**config.mk**
```make
export PLATFORM = asap7
export DESIGN_NAME = univ_reg
export DESIGN_NICKNAME = d
export VERILOG_FILES = /design/src/rtl/triggers_pkg.sv /design/src/rtl/dff_cell.sv /design/src/rtl/univ_reg.sv
export SDC_FILE = /design/constraint.sdc
export NUM_CORES = 1
export LEC_CHECK = 0
export BUFFER_PORTS_ARGS = -buffer_cell BUFx2_ASAP7_75t_R
export CAP_MARGIN = 0
export CORE_AREA = 1 1 5.1 5.3
export CORNER = TC
export CTS_BUF_LIST = BUFx8_ASAP7_75t_R BUFx16f_ASAP7_75t_R
export CTS_CLUSTER_SIZE = 25
export DETAILED_ROUTE_END_ITERATION = 10
export DIE_AREA = 0 0 6.1 6.3
export GPL_TIMING_DRIVEN = 0
export HOLD_SLACK_MARGIN = 10.0
export PLACE_DENSITY = 0.72
export SETUP_SLACK_MARGIN = 5.0
export SYNTH_ARGS = -nofsm -noshare
export SYNTH_HDL_FRONTEND = slang
export SYNTH_SLANG_ARGS = --single-unit
```
**constraint.sdc**
```tcl
# times in ps, capacitances in fF
create_clock -name clk -period 200 [get_ports clk]
set_input_delay 50 -clock clk [delete_from_list [all_inputs] [get_ports clk]]
set_output_delay 50 -clock clk [all_outputs]
set_load 2 [all_outputs]
```
**src/rtl/triggers_pkg.sv**
```systemverilog
// Shared types for the triggers library: operation encoding for univ_reg.
// No logic; imported by the register datapath and its testbench.
package triggers_pkg;

  localparam int UNIV_MODE_W = 3;

  typedef enum logic [UNIV_MODE_W-1:0] {
    MODE_HOLD = 3'b000,
    MODE_LOAD = 3'b001,
    MODE_SHL  = 3'b010,
    MODE_SHR  = 3'b011,
    MODE_ROL  = 3'b100,
    MODE_ROR  = 3'b101,
    MODE_CLR  = 3'b110,
    MODE_INV  = 3'b111
  } univ_mode_t;

endpackage

```
**src/rtl/dff_cell.sv**
```systemverilog
// Single-bit enabled D trigger with async active-high reset to a per-bit value.
// Latency 1 cycle; en=0 holds state, no backpressure.
module dff_cell (
  input  logic clk,
  input  logic rst,
  input  logic rst_val,
  input  logic en,
  input  logic d,
  output logic q
);

  always_ff @(posedge clk or posedge rst) begin
    if (rst)
      q <= rst_val;
    else if (en)
      q <= d;
  end

endmodule

```
**src/rtl/univ_reg.sv**
```systemverilog
// WIDTH-bit universal register: hold/load/shift/rotate/clear/invert, true and complement outputs.
// Latency 1 cycle from sampled inputs to q; en=0 freezes q and sout, no backpressure.
module univ_reg
  import triggers_pkg::*;
#(
  parameter int              WIDTH     = 4,
  parameter logic [WIDTH-1:0] RESET_VAL = '0
) (
  input  logic                   clk,
  input  logic                   rst,
  input  logic                   en,
  input  logic [UNIV_MODE_W-1:0] mode,
  input  logic [WIDTH-1:0]       d,
  input  logic                   sin,
  output logic [WIDTH-1:0]       q,
  output logic [WIDTH-1:0]       nq,
  output logic                   sout
);

  logic [WIDTH-1:0] q_nxt;
  logic [WIDTH-1:0] shl_v, shr_v, rol_v, ror_v;
  logic             sout_nxt;

  // A 1-bit register has no neighbours: shifts take sin, rotates are identity.
  generate
    if (WIDTH == 1) begin : g_w1
      assign shl_v = sin;
      assign shr_v = sin;
      assign rol_v = q;
      assign ror_v = q;
    end else begin : g_wn
      assign shl_v = {q[WIDTH-2:0], sin};
      assign shr_v = {sin, q[WIDTH-1:1]};
      assign rol_v = {q[WIDTH-2:0], q[WIDTH-1]};
      assign ror_v = {q[0], q[WIDTH-1:1]};
    end
  endgenerate

  always_comb begin
    q_nxt    = q;
    sout_nxt = sout;
    case (mode)
      MODE_HOLD: q_nxt = q;
      MODE_LOAD: q_nxt = d;
      MODE_SHL:  begin q_nxt = shl_v; sout_nxt = q[WIDTH-1]; end
      MODE_SHR:  begin q_nxt = shr_v; sout_nxt = q[0];       end
      MODE_ROL:  begin q_nxt = rol_v; sout_nxt = q[WIDTH-1]; end
      MODE_ROR:  begin q_nxt = ror_v; sout_nxt = q[0];       end
      MODE_CLR:  q_nxt = RESET_VAL;
      MODE_INV:  q_nxt = ~q;
      default:   q_nxt = q;
    endcase
  end

  generate
    for (genvar i = 0; i < WIDTH; i++) begin : g_cell
      dff_cell u_cell (
        .clk     (clk),
        .rst     (rst),
        .rst_val (RESET_VAL[i]),
        .en      (en),
        .d       (q_nxt[i]),
        .q       (q[i])
      );
    end
  endgenerate

  always_ff @(posedge clk or posedge rst) begin
    if (rst)
      sout <= 1'b0;
    else if (en)
      sout <= sout_nxt;
  end

  // Complement straight off q so the pair can never disagree.
  assign nq = ~q;

  a_mode_known : assert property (@(posedge clk) disable iff (rst) en |-> !$isunknown(mode));

endmodule

```
Word-level counts from Yosys, hierarchy flattened:

Cells that the tools add are included.

* logic and storage cells: 22
* bits in registers: 5

* equal/unequal tests: 7
* reductions and logical operators: 6
* multiplexer cells: 2
* bitwise logic cells: 2

Operators with widths (number)
* 4-bit case mux with 7 select lines: 1
* 3-bit == test, second input constant: 4
* 3-bit by 2-bit == test with 1-bit output, second input constant: 2
* 4-bit NOT: 1
* 2-bit AND reduction: 2
* 2-bit OR reduction: 2
* 3-bit by 1-bit == test with 1-bit output, second input constant: 1
* 3-bit logical NOT: 1
* 1-bit case mux with 2 select lines: 1
* 2-bit nonzero test: 1
* 1-bit NOT: 1

Depth between registers and ports, before layout:

Gate-level depths: netlist (run 1).

* depth in word-level cells: 4
* gate-level depth with buffers: 5
* depth with buffers taken out: 4

Worst setup path before layout (run 1):

Ideal clock, no wire load.

* path type: input port to flip-flop
* start point: in mode[1]
* end point: reg g_cell[2].u_cell.q
* stages: 5
* setup slack: 9.1 ps
* arrival: 169.7 ps
* setup time: 21.3 ps
* cell sequence: BUFx6f XOR2x1 AO221x1 NAND2x1 AO32x2

* word-level cells in the longest chain between the ends: 3
* elaborated cells between the ends (all ways): 11
* those cells by class: eq/ne (7); mux (1); bitwise (1); reduce/logical (2)

RTL lines
* start: declaration: line univ_reg.sv:12 `input logic [UNIV_MODE_W-1:0] mode,`
* branches (longest 3 deep; another with 4-bit case mux with 7 select lines)
* end signal: assignment: line dff_cell.sv:14 `q <= rst_val;`
* end: declaration: line dff_cell.sv:9 `output logic q`

Several ways; the timed one is not identified.
A chain may end at the register's enable or synchronous reset.

Worst setup path after layout (run 1):

* start point: reg g_cell[0].u_cell.q
* end point: out q[0]

RTL lines
* start: declaration: line dff_cell.sv:9
* start signal: assignment: line dff_cell.sv:14
* end: declaration: line univ_reg.sv:15 `output logic [WIDTH-1:0] q,`

No word-level cell between the ends.

==> results of run 1 <==
==> logic make-up (layout without fill, tap and decap cells) <==
| logic type | count (synthesis) | after routing | synth area share [%] |
|---|---|---|---|
| buf+inv | 18 | 50 | 17.2 |
| flops | 5 | 5 | 26.6 |
| xor+xnor | 1 | 1 | 2.45 |
| simple gates | 21 | 21 | 27.0 |
| other cells | 1 | 5 | 0.613 |
| compound gates | 16 | 16 | 26.2 |
==> final cells by class <==
type	count	area (um^2)	share of cell area, %
clock inverters	1	0.0437	0.376
tie cells	5	0.219	1.88
repair buffers	31	3.05	26.2
inverters	11	0.539	4.64
well taps	30	0.875	7.52
clock buffers	3	0.525	4.51
multi-input cells	38	3.97	34.1
plain buffers	4	0.525	4.51
flip-flops and latches	5	1.90	16.3
==> synth_stat cells <==
library cell	instances
TIEHIx1	1
AO32x2	2
BUFx6f	3
XOR2x1	1
NAND2x1	6
OA21x2	2
BUFx2	4
AND2x2	4
NOR2x1	2
AND3x2	1
OR4x1	3
INVx1	10
INVx2	1
OAI21x1	1
AO221x1	3
AOI21x1	3
AO22x2	1
AO21x1	4
OR3x1	2
AND4x1	2
DFFASRHQNx1	5
OR2x2	1
==> per-stage QoR <==
stage | util (%) | std cells | setup slack [ps]
after global routing | 70.9 | 128 | -18.2
after global placement | 57.0 | 112 | 3.65
after floorplan | - | 66 | 9.05
after detailed placement | 57.0 | 112 | 2.55
after CTS | 67.6 | 123 | -12.2
final | 70.9 | 128 | -13.7
==> flip-flops by register name, summed over array words and instances (netlist names) <==
signal,flops
g_cell.u_cell.q,4
sout,1
==> layer usage <==
metal | vias up | GRT usage (%)
M4 | 15 | 2.75
M3 | 41 | 12.4
M6 | 0 | 0
M2 | 363 | 10.7
M5 | 0 | 3.92
M7 | - | 0
M1 | 272 | -
==> worst min-delay path by stage <==
stage | startpoint | to | slack [ps] | depth (start not counted)
6_report | rst | g_cell[2].u_cell.q | 17 | 2
5_1_grt | rst | g_cell[2].u_cell.q | 18 | 2
4_1_cts | rst | g_cell[2].u_cell.q | 17 | 2
3_5_place_dp | rst | g_cell[2].u_cell.q | 58 | 2
3_3_place_gp | rst | g_cell[1].u_cell.q | 58 | 2
2_1_floorplan | rst | g_cell[0].u_cell.q | 40 | 1
==> timing repair <==
item	CTS	global route
setup endpoints to repair	6	11
gates resized for setup	17	2
pin swaps	5	6
setup buffers	9	6
==> power by group through the flow <==
stage / clock [mW] / combinational (mW) / sequential (mW)
2_1_floorplan: 0 / 0.0415 / 0.0403
3_3_place_gp: 0 / 0.0597 / 0.0393
3_5_place_dp: 0 / 0.0602 / 0.0394
4_1_cts: 0.0653 / 0.0874 / 0.0366
5_1_grt: 0.0680 / 0.101 / 0.0371
6_report: 0.0658 / 0.0980 / 0.0367
==> impl_metrics.ini, run 1 <==
[status]
status = finished with violations
violations = negative setup slack

[timing]
fmax_ghz = 4.68
fin_crit_sh_pct = 107
period_needed_ps = 214
whs_ps = 17.1
worst_pin_slew_ps = 52.1
finalSetupViolCount = 4
skew_ps = 0.670
fin_ws_ps = -13.7
fin_setup_tns_ps = -21.9
slew_headroom_pct = 83.7
rsz0062_at_grt = true
maxSlewViolCount = 0
hold_violations = 0

[clock_tree]
cts_root_buf = BUFx8
htreeDepth = 1
cts_tree = built
cts_num_sinks = 5
clk_transition_reported_paths_ps = 10
cts_hold_buf = 0
clockBufferDepth = 2
numCtsBuffers = 3
clock_latency_ps = 41

[layout]
final_cell_mix = 15 x BUFx3, 11 x BUFx6f, 9 x BUFx2
layout.nets = 110
fillers = 94
layout-drive-gt1-share_pct = 54.1
layout_commonest_cell = BUFx3
antenna_cells = 0
area_growth_syn_to_layout_pct = 63.2
stdcell_area_um2 = 11.6

[pwr]
intPower_uw = 142
switching_share_pct = 29.0
p_sw_uw = 58.2
total_power_uw = 201
p_comb_share_pct = 48.9
p_leak_nw = 9.54
ir_worst_vdd_mv = 5.43
power.share.clock_pct = 32.8
p_per_area_nw_per_um2 = 17200
power_frac_seq_pct = 18.3

[setup_path]
critical_path_class = reg2out
start_kind = register
crit_family = flip-flops
crit_path_end = q[0]
cp_num_buf_inv = 3
r2r_slack_ps = -3
crit_chain = INVx2 -> BUFx3 -> BUFx6f
r2r-start = g_cell[0].u_cell.q
crit_cells = 3
cp_slowest_stage_delay_ps = 71
reg2reg_to = g_cell[3].u_cell.q
ff2ff_path_depth = 6
cpMaxStageDelayCell = DFFASRHQNx1
worstPathRequired_ps = 150
critPathLaunch = g_cell[0].u_cell.q
end_kind = output port
cp_data_arrival_time_ps = 164
crit_fanout = 4

[detailed_routing]
dr_wl_m4_um = 17
drt_iter0_drc = 11
via_count = 691
first_pass_iters = 2
wirelength_m2_um = 57
topRoutingLayerUsed = M5
ant_nets = 0
routedWlPerCell_um = 1.44
drcViolationCount = 0
routed_via_density = 5.40
wl_m3_um = 96
routed_wl_um = 184

[grt]
grt_pass1_wl_um = 288
grt_overflow = 0
grt_usage_pct = 6.09
grt_max_degree = 10
grt_pass1_vias = 670

[die]
core-area_um2 = 16.4
io_pins = 20
die_w_um = 6.10
die-area_um2 = 38.4
rows = 15
start_util_pct = 43.5
die_height_um = 6.30

[yosys]
yosys.area.top_type_share_pct = 26.6
synth_area_leaders = DFFASRHQNx1 27%, NAND2x1 7.4%, AO221x1 6.1%
syn-cell-area_um2 = 7.13
syn_inst = 62
synth-seq-cells = 5
syn-mean-instance-area_um2 = 0.115
ys_types = 22
synth_largest_area_cell = DFFASRHQNx1
yosysSeqAreaShare_pct = 26.6
ys_warn_count = 1

[placed_design]
place_area_um2 = 9.35
io_buffers = 16
dp_hpwl_um = 116
place_congestion = 0.457

[min_path]
hold_class = in2async

[run]
maxCapViolations = 0
(Power assumes the default switching activity.)
==> run 2, diff against run 1 <==
==> constraint.sdc (replaced) <==
# times in ps, capacitances in fF
create_clock -name clk -period 200 [get_ports clk]
set_input_delay 20 -clock clk [delete_from_list [all_inputs] [get_ports clk]]
set_output_delay 20 -clock clk [all_outputs]
set_load 2 [all_outputs]
==> run 2 against run 1 <==
Against the previous run: wire length down 17%; register-to-register slack gained 14 ps; clock skew is 0.093 ps lower; hold slack got worse by 1.3 ps; cell area shrank 10%; worst setup slack improved by 20 ps; clock power is 1% lower; the flow now finishes without violations; sequential share of layout area up 1.9 points; critical endpoint unchanged; die area stayed put.
==> impl_metrics.ini, run 2 (synthesized netlist as in run 1, its figures left out) <==
[layout]
layout-drive-gt1-share_pct = 50.0
antenna_cells = 0
fillers = 100
final_cell_mix = 22 x BUFx2, 9 x INVx1, 6 x NAND2x1
largest_register = g_cell.u_cell.q
largest_reg_flops = 4
largest_registers = g_cell.u_cell.q (4), sout (1)
area_growth_syn_to_layout_pct = 46.4
layout.nets = 104
layout_commonest_cell = BUFx2

[min_path]
hold_class = in2reg
holdPathEnd = g_cell[1].u_cell.q
hp-start = en
holdPathStages = 2

[setup_path]
crit_family = flip-flops
r2r-start = g_cell[0].u_cell.q
crit_fanout = 4
critical_path_class = reg2out
cp_slowest_stage_delay_ps = 70
start_kind = register
ff2ff_path_depth = 4
crit_path_frequent_cell = BUFx2
end_kind = output port
crit_chain = INVx2 -> BUFx2 -> BUFx2
cpMaxStageDelayCell = DFFASRHQNx1
cp_data_arrival_time_ps = 174
cp_num_buf_inv = 3
worstPathRequired_ps = 180
r2r_slack_ps = 11
reg2reg_to = g_cell[1].u_cell.q

[die]
die-area_um2 = 38.4
die_height_um = 6.30
io_pins = 20
rows = 15
core-area_um2 = 16.4
start_util_pct = 43.5
die_w_um = 6.10

[pwr]
ir_worst_vdd_mv = 4.42
p_leak_nw = 7.49
p_sw_uw = 50.6
p_comb_share_pct = 40.6
power_frac_seq_pct = 21.5
intPower_uw = 121
switching_share_pct = 29.6
p_per_area_nw_per_um2 = 16400
power.share.clock_pct = 37.9

[timing]
slew_headroom_pct = 84.6
fin_setup_tns_ps = 0
rsz0062_at_grt = true
maxSlewViolCount = 0
period_needed_ps = 194
fmax_ghz = 5.17
fin_crit_sh_pct = 96.8
whs_ps = 15.8
skew_ps = 0.577
worst_pin_slew_ps = 49.3
finalSetupViolCount = 0
hold_violations = 0

[detailed_routing]
drt_iter0_drc = 16
routed_via_density = 5.05
routedWlPerCell_um = 1.25
routed_wl_um = 152
first_pass_iters = 3
via_count = 616
ant_nets = 0
drcViolationCount = 0

[clock_tree]
cts_root_buf = BUFx8
numCtsBuffers = 3
clk_transition_reported_paths_ps = 9
clock_latency_ps = 41
htreeDepth = 1
cts_tree = built
cts_num_sinks = 5
clockBufferDepth = 2

[grt]
grt_pass1_vias = 635
grt_max_degree = 10
grt_overflow = 0
grt_pass1_wl_um = 256
grt_usage_pct = 5.34

[run]
maxCapViolations = 0

[placed_design]
io_buffers = 16
dp_hpwl_um = 116
place_congestion = 0.457

[status]
status = finished clean
-- run 2: cell types whose count changed in the layout (fill, tap and decap cells not counted) --
cell / before / now
BUFx2: 9 / 22
INVx2: 4 / 3
BUFx3: 15 / 4
INVx1: 8 / 9
BUFx6f: 11 / 3
-- run 2: power by group through the flow --
stage | Sequential [mW] | Clock [mW] | Combinational (mW)
2_1_floorplan | 0.0403 | 0 | 0.0415
3_3_place_gp | 0.0393 | 0 | 0.0597
3_5_place_dp | 0.0394 | 0 | 0.0602
4_1_cts | 0.0367 | 0.0653 | 0.0689
5_1_grt | 0.0374 | 0.0665 | 0.0731
6_report | 0.0368 | 0.0649 | 0.0696
-- run 2: worst max-delay path by stage --
stage / start / to / cells after the start
final: g_cell[0].u_cell.q / q[0] / 3
after global routing: g_cell[0].u_cell.q / q[0] / 3
after CTS: g_cell[1].u_cell.q / q[1] / 3
after detailed placement: g_cell[0].u_cell.q / g_cell[3].u_cell.q / 4
after global placement: g_cell[0].u_cell.q / g_cell[3].u_cell.q / 4
after floorplan: g_cell[0].u_cell.q / g_cell[3].u_cell.q / 4
-- run 2: layout make-up --
cell class              instances  area [um^2]  area share, %
multi-input cells              38         3.97           38.0
flip-flops and latches          5         1.90           18.2
repair buffers                 22         1.66           15.9
well taps                      30        0.875           8.38
plain buffers                   7        0.729           6.98
clock buffers                   3        0.525           5.03
inverters                      11        0.525           5.03
tie cells                       5        0.219           2.09
clock inverters                 1       0.0437          0.419
-- run 2: metal layers --
| layer | track usage, % | routed length, um |
|---|---|---|
| M4 | 2.29 | 14 |
| M7 | 0 | 0 |
| M3 | 10.5 | 75 |
| M5 | 3.70 | 10 |
| M2 | 9.70 | 50 |
| M6 | 0 | 0 |
-- run 2: what timing repair did --
| action | 4_1_cts | 5_1_grt |
|---|---|---|
| setup buffers | 3 | 1 |
| setup endpoints to repair | 3 | 2 |
| resized for setup | 1 | 1 |
| endpoints found under the hold margin | 5 | 0 |
| hold buffers | 2 | 0 |
| pin swaps | 0 | 0 |
-- run 2: worst register-to-register path: stages, from the launching register on --
cell and delay, ps:
DFFASRHQNx1 70, BUFx3 28, OR4x1 34, NAND2x1 11, AO32x2 28
-- run 2: metrics by stage --
stage                     utilization [%]  cell area, um^2  power [mW]  setup slack (ps)  instances
final                                63.6             10.4       0.171              6.40        122
after global routing                 63.6             10.4       0.177              1.45        122
after CTS                            63.0             10.3       0.171              5.09        121
after detailed placement             57.0             9.35      0.0996              14.7        112
after global placement               57.0             9.35      0.0990              15.0        112
after floorplan                         -             7.30      0.0819              13.7         66
==> run 3, diff against run 2 <==
--- a/config.mk
+++ b/config.mk
@@ -7,16 +7,16 @@
 export LEC_CHECK = 0
 export BUFFER_PORTS_ARGS = -buffer_cell BUFx2_ASAP7_75t_R
 export CAP_MARGIN = 0
-export CORE_AREA = 1 1 5.1 5.3
 export CORNER = TC
 export CTS_BUF_LIST = BUFx8_ASAP7_75t_R BUFx16f_ASAP7_75t_R
 export CTS_CLUSTER_SIZE = 25
 export DETAILED_ROUTE_END_ITERATION = 10
-export DIE_AREA = 0 0 6.1 6.3
 export GPL_TIMING_DRIVEN = 0
 export HOLD_SLACK_MARGIN = 10.0
-export PLACE_DENSITY = 0.72
 export SETUP_SLACK_MARGIN = 5.0
+export SKIP_LAST_GASP = 1
 export SYNTH_ARGS = -nofsm -noshare
 export SYNTH_HDL_FRONTEND = slang
+export SYNTH_HIERARCHICAL = 1
+export SYNTH_MINIMUM_KEEP_SIZE = 0
 export SYNTH_SLANG_ARGS = --single-unit
==> run 3 against run 2 <==
Against the previous run: the run now fails in synthesis (1_2_yosys).
==> impl_metrics.ini, run 3 <==
[yosys]
synth_ff_type = DFFASRHQNx1
ys_area_um2 = 5.16
async_flop_share_pct = 100
synth_largest_area_cell = AND3x1
ys_warn_count = 0
synth-seq-cells = 1
ys_cells = 52
synth_area_leaders = AND3x1 14%, OA21x2 9.9%, AO21x1 8.5%
ys_types = 26
synth_commonest_cells = 9 x INVx1, 8 x AND3x1, 5 x AO21x1, 5 x OA21x2, 4 x AND2x2
synth_most_common_cell = INVx1
yosysSeqAreaShare_pct = 7.34
yosys.area.top_type_share_pct = 13.6

[status]
stop_error = ERROR: Found 4 problems in 'check -assert'.
stop_stage = synthesis (1_2_yosys)
status = did not finish
==> run 3: cell count changes after synthesis, moves of 3 or more <==
cell         previous run  this run
BUFx2                   4         1
DFFASRHQNx1             5         1
NAND2x1                 6         1
AND3x1                  0         8
AO221x1                 3         0
AOI21x1                 3         0
OA21x2                  2         5
==> run 3: kinds of logic after synthesis <==
kind of cell	synth area share [%]
AND/OR/NAND/NOR	33.9
AO/OA/AOI/OAI	40.4
buffers and inverters	13.6
other	1.69
XOR/XNOR	3.11
flip-flops	7.34
